## config.mk

```make
export PLATFORM = asap7
export DESIGN_NAME = button_conditioner
export DESIGN_NICKNAME = d
export VERILOG_FILES = /design/src/rtl/button_conditioner.sv
export SDC_FILE = /design/constraint.sdc
export NUM_CORES = 1
export LEC_CHECK = 0
export ABC_CLOCK_PERIOD_IN_PS = 290
export BUFFER_PORTS_ARGS = -buffer_cell BUFx2_ASAP7_75t_R
export CORE_AREA = 1 1 5.1 5.3
export CORNER = WC
export CTS_BUF_LIST = BUFx8_ASAP7_75t_R BUFx16f_ASAP7_75t_R
export CTS_CLUSTER_SIZE = 20
export DETAILED_ROUTE_END_ITERATION = 12
export DIE_AREA = 0 0 6.1 6.3
export PLACE_DENSITY = 0.48
export SYNTH_ARGS = -nofsm -noshare
export SYNTH_HDL_FRONTEND = slang
export SYNTH_SLANG_ARGS = --single-unit
```

## constraint.sdc

```tcl
# times in ps, capacitances in fF
create_clock -name i_clk -period 290 [get_ports i_clk]
set_input_delay 29 -clock i_clk [delete_from_list [all_inputs] [get_ports i_clk]]
set_output_delay 29 -clock i_clk [all_outputs]
set_load 2 [all_outputs]
```

## src/rtl/button_conditioner.sv

```systemverilog
// button_conditioner: per-channel synchroniser, debouncer and edge/repeat
// pulse generator for raw board inputs.
//
// Optional feature macro: BUTTON_AUTOREPEAT_EN
//   defined   - each channel gets a RELEASED/HELD/REPEATING FSM and a hold
//               counter that emits o_repeat pulses while the level stays high.
//   undefined - no FSM or hold counter; o_repeat is tied to 0 and
//               HOLD_CYCLES/REPEAT_CYCLES have no effect.

// One conditioned channel. Every channel is a separate instance with its own
// state, so the channels cannot interfere with each other.
module button_lane #(
    parameter int DEBOUNCE_CYCLES = 4
`ifdef BUTTON_AUTOREPEAT_EN
    ,
    parameter int HOLD_CYCLES     = 16,
    parameter int REPEAT_CYCLES   = 8
`endif
) (
    input  logic i_clk,
    input  logic i_reset,
    input  logic i_button,
    output logic o_level,
    output logic o_press,
    output logic o_release,
    output logic o_repeat
);

    // The counter saturates at DEBOUNCE_CYCLES-1. The edge that would take it
    // to DEBOUNCE_CYCLES toggles the level and clears the counter, so the
    // counter never wraps.
    localparam int              CW      = $clog2(DEBOUNCE_CYCLES + 1);
    localparam logic [CW-1:0]   DB_LAST = CW'(DEBOUNCE_CYCLES - 1);

    logic          sync1_q, sync2_q;
    logic [CW-1:0] db_cnt_q, db_cnt_d;
    logic          level_q, level_d;
    logic          press_q, release_q;
    logic          flip, rise, fall;

    // Two-flop synchroniser on the asynchronous pin.
    always_ff @(posedge i_clk or negedge i_reset) begin
        if (!i_reset) begin
            sync1_q <= 1'b0;
            sync2_q <= 1'b0;
        end else begin
            sync1_q <= i_button;
            sync2_q <= sync1_q;
        end
    end

    // Count consecutive disagreements with the current level. Any agreement
    // restarts the count, so a short glitch leaves no trace.
    always_comb begin
        db_cnt_d = '0;
        flip     = 1'b0;
        if (sync2_q != level_q) begin
            if (db_cnt_q == DB_LAST) begin
                flip = 1'b1;
            end else begin
                db_cnt_d = db_cnt_q + 1'b1;
            end
        end
    end

    assign level_d = level_q ^ flip;
    assign rise    = flip & ~level_q;
    assign fall    = flip &  level_q;

    // Level and edge pulses are registered together, so each pulse lines up
    // with the first cycle that shows the new level.
    always_ff @(posedge i_clk or negedge i_reset) begin
        if (!i_reset) begin
            db_cnt_q  <= '0;
            level_q   <= 1'b0;
            press_q   <= 1'b0;
            release_q <= 1'b0;
        end else begin
            db_cnt_q  <= db_cnt_d;
            level_q   <= level_d;
            press_q   <= rise;
            release_q <= fall;
        end
    end

    assign o_level   = level_q;
    assign o_press   = press_q;
    assign o_release = release_q;

`ifdef BUTTON_AUTOREPEAT_EN
    localparam int HMAX = (HOLD_CYCLES > REPEAT_CYCLES) ? HOLD_CYCLES : REPEAT_CYCLES;
    localparam int HW   = $clog2(HMAX + 1);
    localparam logic [HW-1:0] HOLD_LAST = HW'(HOLD_CYCLES - 1);
    localparam logic [HW-1:0] REP_LAST  = HW'(REPEAT_CYCLES - 1);

    typedef enum logic [1:0] {
        RELEASED  = 2'd0,
        HELD      = 2'd1,
        REPEATING = 2'd2
    } rpt_state_e;

    rpt_state_e    state_q, state_d;
    logic [HW-1:0] hold_cnt_q, hold_cnt_d;
    logic          repeat_q, repeat_d;

    // Repeat state register and pulse output.
    always_ff @(posedge i_clk or negedge i_reset) begin
        if (!i_reset) begin
            state_q    <= RELEASED;
            hold_cnt_q <= '0;
            repeat_q   <= 1'b0;
        end else begin
            state_q    <= state_d;
            hold_cnt_q <= hold_cnt_d;
            repeat_q   <= repeat_d;
        end
    end

    // The FSM follows the same rise/fall events that update the level, so the
    // press pulse and the start of the hold count land on the same edge. A
    // release is checked before an expiring count, so a release always
    // suppresses the repeat pulse in its own cycle.
    always_comb begin
        state_d    = state_q;
        hold_cnt_d = hold_cnt_q;
        repeat_d   = 1'b0;
        case (state_q)
            RELEASED: begin
                if (rise) begin
                    state_d    = HELD;
                    hold_cnt_d = '0;
                end
            end
            HELD: begin
                if (fall) begin
                    state_d    = RELEASED;
                    hold_cnt_d = '0;
                end else if (hold_cnt_q == HOLD_LAST) begin
                    repeat_d   = 1'b1;
                    state_d    = REPEATING;
                    hold_cnt_d = '0;
                end else begin
                    hold_cnt_d = hold_cnt_q + 1'b1;
                end
            end
            REPEATING: begin
                if (fall) begin
                    state_d    = RELEASED;
                    hold_cnt_d = '0;
                end else if (hold_cnt_q == REP_LAST) begin
                    repeat_d   = 1'b1;
                    hold_cnt_d = '0;
                end else begin
                    hold_cnt_d = hold_cnt_q + 1'b1;
                end
            end
            default: begin
                state_d    = RELEASED;
                hold_cnt_d = '0;
            end
        endcase
    end

    assign o_repeat = repeat_q;
`else
    assign o_repeat = 1'b0;
`endif

endmodule

// Top level: one independent button_lane per input channel.
module button_conditioner #(
    parameter int CHANNELS        = 1,
    parameter int DEBOUNCE_CYCLES = 4,
    parameter int HOLD_CYCLES     = 16,
    parameter int REPEAT_CYCLES   = 8
) (
    input  logic                i_clk,
    input  logic                i_reset,
    input  logic [CHANNELS-1:0] i_button,
    output logic [CHANNELS-1:0] o_level,
    output logic [CHANNELS-1:0] o_press,
    output logic [CHANNELS-1:0] o_release,
    output logic [CHANNELS-1:0] o_repeat
);

    for (genvar g = 0; g < CHANNELS; g++) begin : g_lane
        button_lane #(
            .DEBOUNCE_CYCLES (DEBOUNCE_CYCLES)
`ifdef BUTTON_AUTOREPEAT_EN
            ,
            .HOLD_CYCLES     (HOLD_CYCLES),
            .REPEAT_CYCLES   (REPEAT_CYCLES)
`endif
        ) u_lane (
            .i_clk     (i_clk),
            .i_reset   (i_reset),
            .i_button  (i_button[g]),
            .o_level   (o_level[g]),
            .o_press   (o_press[g]),
            .o_release (o_release[g]),
            .o_repeat  (o_repeat[g])
        );
    end

endmodule

```

==> impl_results.md, run 1 <==
- Commonest non-fill, non-tap cell in the layout: BUFx2
- Die X-Extent: 6.10 um
- Simple-Gate Fraction of Synth Area: 0.119
- Post-layout power: roughly 94 uW
- Max cap viols: 0
- Ports: 7
- Switching portion of total power: 0.260
- Final ANT Viol Nets: 0
- Initial DRC count: 4
- Achievable Freq: ~3.7 GHz
- Vias in the first global route: 277
- Total GRT Usage: 0.0262
- Final period utilization: 0.922
- CTS H-tree lvls: 1
- Worst min path class: input port to asynchronous set/reset pin
- Finish-stage setup viols: 0
- RD Place Congestion: 0.460
- Hold Vio Cnt, Final: 0
- #FFs+latches synth: 8
- CP endpoint kind: output port
- Clock skew: roughly 1.1 ps
- Total Routed Length: between 60 and 70 um
- Dpl hpwl: ~50 um
- Minimum clock period after layout: ~270 ps
- Final max-slew violation count: 0
- Detailed Routing Iterations Pass 1: 2
- Post-synthesis adder-cell area fraction: 0
- CTS clk-pin slew, worst paths: about 15 ps
- Grt total ovfl: 0
- Compound-gate portion of the synthesized area: 0.0638
- Sw power: around 24 uW
- Slew HR: 0.766
- WP data arrival: about 240 ps
- Port Buffers: 5
- First-pass GRT wire length: 119 um
- Main combinational cell family by area after synthesis: simple AND/OR/NAND/NOR gates
- Drt wl/cell: 0.908 um
- Core Footprint: about 16 um2
- Clock Tree Buf Depth: 2
- DRC Markers: 0
- TritonCTS clock tree: built
- Syn Inst Count: 29
- Post-synthesis xor/xnor area fraction: 0.0669
- Reg power frac: 0.343
- Nature of the critical path startpoint: flop
- P_leak: 0.0578 uW
- Routed wl M4: roughly 7 um
- Combinational share of power: 0.266
- Sequential share of the synthesized area: 0.632
- DR WL M3: around 36 um
- FP Rows: 15
- Post-route setup TNS: 0 ps
- CP startpoint: g_lane[0].u_lane.o_level$_DFF_PN0_
- Slew @ Worst Pin: about 75 ps
- Diodes inserted: 0
- Synth unique cells: 15
- RSZ-0062 raised after global routing: false
- CP Max Fanout: 3
- Setup slack, reg-to-reg: ~39 ps
- Reg2reg start: g_lane[0].u_lane.db_cnt_q[0]$_DFF_PN0_
- Final Core Density: 0.423
- CTS root buffer: BUFx8
- CP Data Required Time: around 260 ps
- Worst-skew pair later-pin latency: around 58 ps
- Yosys Warn Count: 1
- Clock power share: 0.391
- Die footprint: 38.4 um2
- Vias per cell: a little over 4
- Vias: between 300 and 400
- Type of the worst setup path: flop to output port
- Total Nets Final: 51
- Area Overhead vs Synth: 44.7%
- CTS Buf Count: 3
- Initial Util: 0.292
- Max VDD drop: ~3900 uV
- Most frequent cells in the layout: BUFx2, DFFASRHQNx1, TIEHIx1
- Num Clock Sinks: 8
- Internal: between 60 and 70 uW
- Status: finished clean
- Pwr/cell area: 13500 nW/um2
- Average instance area after synthesis: about 0.17 um2
- Die H: between 6 and 7 um
- Maximum number of pins on one net before global-route repair: 9
- M2 WL: between 20 and 25 um
- Layout cell share with drive strength beyond 1: 0.413
- Post-Syn Area: about 4.8 um2
layer usage:
| metal | share of wire | global-route usage |
|---|---|---|
| M4 | 0.10 | 0.0252 |
| M2 | 0.33 | 0.0448 |
| M5 | 0.014 | 0.0120 |
| M6 | 0 | 0 |
| M7 | 0 | 0 |
| M3 | 0.52 | 0.0488 |
kinds of logic (layout without fill, tap and decap cells):
group / Yosys count / count (layout)
DFF: 8 / 8
buffers and inverters: 8 / 18
other: 2 / 9
AOI/OAI and AO/OA: 3 / 3
and+or+nand+nor: 6 / 6
xor gates and xnor gates: 2 / 2
power groups by stage:
stage / logic (uW) / registers (uW) / clock network, uW
5_1_grt: 26.2 / 32.4 / 37.6
3_5_place_dp: 23.9 / 32.2 / 0
4_1_cts: 25.0 / 32.1 / 36.6
2_1_floorplan: 19.7 / 31.8 / 0
3_3_place_gp: 23.4 / 32.2 / 0
6_report: 24.9 / 32.1 / 36.6
sequential cells by signal, indices dropped and copies added, names as in the netlist:
signal,flops
g_lane.u_lane.sync1_q,1
g_lane.u_lane.db_cnt_q,3
g_lane.u_lane.sync2_q,1
g_lane.u_lane.o_release,1
g_lane.u_lane.o_level,1
g_lane.u_lane.o_press,1
timing repair:
action	4_1_cts	5_1_grt
setup endpoints to repair	0	0
hold buffers	4	0
hold endpoints to repair	9	0
setup buffers	0	0
resized for setup	0	0
path summary, 6_finish.rpt:
path / endpoint / depth (start not counted)
min: g_lane[0].u_lane.db_cnt_q[1]$_DFF_PN0_ / 3
min reg2reg: g_lane[0].u_lane.sync2_q$_DFF_PN0_ / 1
max in group asynchronous: g_lane[0].u_lane.o_level$_DFF_PN0_ / 3
max reg2reg: g_lane[0].u_lane.o_level$_DFF_PN0_ / 3
min in group i_clk: g_lane[0].u_lane.sync1_q$_DFF_PN0_ / 3
max: o_level / 2
worst max-delay path: stages (launching register included):
cell and delay, ps:
DFFASRHQNx1 104, INVx1 35, BUFx2 40
cell type report:
class | count | area [um2]
timing repair buffer | 9 | 0.656
fill | 85 | 9.46
tap | 30 | 0.875
multi-input combinational | 11 | 1.20
tie | 9 | 0.394
sequential | 8 | 3.03
clock buffer | 3 | 0.525
inverter | 6 | 0.262
synth_stat cells:
library cell / instances / area share
AND2x2: 2 / 0.036
AND4x1: 1 / 0.021
AND4x2: 1 / 0.024
AO21x1: 1 / 0.018
BUFx2: 1 / 0.015
BUFx6f: 1 / 0.030
DFFASRHQNx1: 8 / 0.63
INVx1: 6 / 0.055
NAND2x1: 1 / 0.018
NOR2x1: 1 / 0.018
OA211x2: 1 / 0.024
OA21x2: 1 / 0.021
TIEHIx1: 1 / 0.0091
TIELOx1: 1 / 0.0091
XOR2x2: 2 / 0.067
through the flow:
step,instances,hold slack [ps],worst slack [ps],cell area [um2]
CTS,76,15.4,24.1,6.94
global route,76,15.8,16.2,6.94
floorplan,36,0.752,37.8,5.10
finish,76,15.2,22.6,6.94
detailed placement,69,32.3,43.3,6.12
global placement,69,31.5,46.1,6.12
No activity file was read; power rests on OpenSTA's default activity.
==> run 2, diff against run 1 <==
ABC_CLOCK_PERIOD_IN_PS = 270   (was 290)
clock period = 270 ps   (was 290 ps; I/O delays follow)
==> impl_results.md, run 2 (synthesized netlist as in run 1, its figures left out) <==
- Status: finished clean
- CP Data Required Time: 298 ps (+37 ps)
- Initial Util: 0.292 (unchanged)
- Pre-CTS setup slack: 23.3 ps (-20.0 ps)
- Hold Vio Cnt, Final: 0 (unchanged)
- RSZ-0062 raised after global routing: false
- Die X-Extent: 6.10 um (unchanged)
- Achievable Freq: between 3 and 4 GHz
- Worst-skew pair later-pin latency: 58 ps (about the same)
- CP top delay family: flip-flops
- CP cell instances: BUFx3 -> XOR2x2 -> OA211x2
- Post-route setup TNS: 0 ps (unchanged)
- Dpl hpwl: 50.1 um (unchanged)
- DRC Markers: 0 (unchanged)
- Worst min path class: input port to asynchronous set/reset pin
- Num Clock Sinks: 8 (unchanged)
- P_leak: 0.0604 uW (+4.6%)
- Max cap viols: 0 (unchanged)
- Pwr/cell area: 14700 nW/um2 (+9.0%)
- Maximum number of pins on one net before global-route repair: 9 (unchanged)
- CTS root buffer: BUFx8
- Clock skew: 1.04 ps (-0.0511 ps)
- Register area: 3.03 um2 (unchanged)
- Total Routed Length: 73 um (+5.8%)
- CP endpoint kind: flop
- Die H: 6.30 um (unchanged)
- Vias per cell: 3.83 (-6.6%)
- Final max-slew violation count: 0 (unchanged)
- Final period utilization: 0.961
- Total Nets Final: 53 (+3.9%)
- Final ANT Viol Nets: 0 (unchanged)
- Type of the worst setup path: flop to flop
- Critical Path Stages: 3 (+1)
- TritonCTS clock tree: built
- First-pass GRT wire length: 119 um (unchanged)
- Detailed Routing Iterations Pass 1: 1 (-1)
- Drt wl/cell: 0.936 um (+3.1%)
- CTS Buf Count: 3 (unchanged)
- Vias in the first global route: 277 (unchanged)
- Initial DRC count: 0 (-4)
- Fill count: 87 (+2.4%)
- Largest Register: g_lane.u_lane.db_cnt_q
- Slew HR: 0.770 (+0.00353)
- Multi-input logic area: 1.20 um2 (unchanged)
- Clock Tree Buf Depth: 2 (unchanged)
- Core Footprint: 16.4 um2 (unchanged)
- Cell with the largest stage delay on the worst path: DFFASRHQNx1
- Ports: 7 (unchanged)
- CTS H-tree lvls: 1 (unchanged)
- Vias: 299 (-4.2%)
- Commonest non-fill, non-tap cell in the layout: BUFx2
- Nature of the critical path startpoint: flop
- Max VDD drop: 4520 uV (+16%)
- Die footprint: 38.4 um2 (unchanged)
- WP data arrival: 287 ps (+49 ps)
- Most frequent cells in the layout: BUFx2, DFFASRHQNx1, TIEHIx1
- CP Buf/Inv Count: 1 (-1)
- Finish-stage setup viols: 0 (unchanged)
- Total GRT Usage: 0.0262 (unchanged)
- Layout cell share with drive strength beyond 1: 0.438 (+0.0245)
- Max incr delay on CP: 98 ps (-6 ps)
- Grt total ovfl: 0 (unchanged)
- Minimum clock period after layout: ~260 ps
- Area Overhead vs Synth: 48.0%
- Port Buffers: 5 (unchanged)
- Reg2reg path depth: 3 (unchanged)
- Diodes inserted: 0 (unchanged)
- CP Max Fanout: 3 (unchanged)
- CTS clk-pin slew, worst paths: 15 ps (about the same)
- Final WS setup: 10.5 ps (-12.1 ps)
- Number of flip-flops in the largest register: 3 (unchanged)
- Slew @ Worst Pin: 73.7 ps (-1.13 ps)
- FP Rows: 15 (unchanged)
- RD Place Congestion: 0.460 (unchanged)
[run 2: changes by cell type in the layout (fill, tap and decap cells not counted)]
cell   change
BUFx3      +1
BUFx2      +1
[run 2: path summary, 6_finish.rpt]
| path | startpoint | to | slack, ps |
|---|---|---|---|
| min in group i_clk | i_button | g_lane[0].u_lane.sync1_q$_DFF_PN0_ | 23 |
| min reg2reg | g_lane[0].u_lane.sync1_q$_DFF_PN0_ | g_lane[0].u_lane.sync2_q$_DFF_PN0_ | 70 |
| max reg2reg | g_lane[0].u_lane.o_level$_DFF_PN0_ | g_lane[0].u_lane.db_cnt_q[2]$_DFF_PN0_ | 11 |
| min | i_reset | g_lane[0].u_lane.sync2_q$_DFF_PN0_ | 13 |
| max in group asynchronous | i_reset | g_lane[0].u_lane.o_press$_DFF_PN0_ | 241 |
| max | g_lane[0].u_lane.o_level$_DFF_PN0_ | g_lane[0].u_lane.db_cnt_q[2]$_DFF_PN0_ | 11 |
[run 2: layout make-up]
class	instances	area share
multi-input combinational	11	0.168
clock buffer	3	0.0739
tie	9	0.0554
tap	30	0.123
timing repair buffer	11	0.115
sequential	8	0.427
inverter	6	0.0370
[run 2: layer usage]
| layer | track usage | wire length (um) | up-vias |
|---|---|---|---|
| M4 | 0.0252 | 8 | 6 |
| M1 | - | - | 114 |
| M7 | 0 | 0 | - |
| M3 | 0.0488 | 39 | 16 |
| M5 | 0.0120 | 2 | 0 |
| M6 | 0 | 0 | 0 |
| M2 | 0.0448 | 23 | 163 |
[run 2: tightest hold or removal path: stages]
cell	delay [ps]
BUFx2	19
BUFx2	22
BUFx2	41
[run 2: through the flow]
stage,cell area (um2),instances,hold slack (ps),total power (uW),utilization
after floorplan,5.10,36,-1.25,55.3,-
after global routing,7.10,78,13.9,108,0.433
after CTS,6.94,76,13.4,101,0.423
after global placement,6.12,69,29.5,59.7,0.373
after detailed placement,6.12,69,30.3,60.3,0.373
final,7.10,78,13.4,104,0.433
[run 2: repair_timing]
action                                  in CTS  in global routing
setup buffers                                0                  2
hold buffers                                 4                  0
gates resized for setup                      0                  0
endpoints found under the setup margin       0                  1
hold endpoints to repair                     9                  0
[run 2: report_power, final]
group	internal, uW	leakage (uW)	switching, uW	total [uW]
Sequential	29.2	0.0174	4.80	34.0
Combinational	19.2	0.0331	12.4	31.6
Clock	29.3	0.00990	9.52	38.9
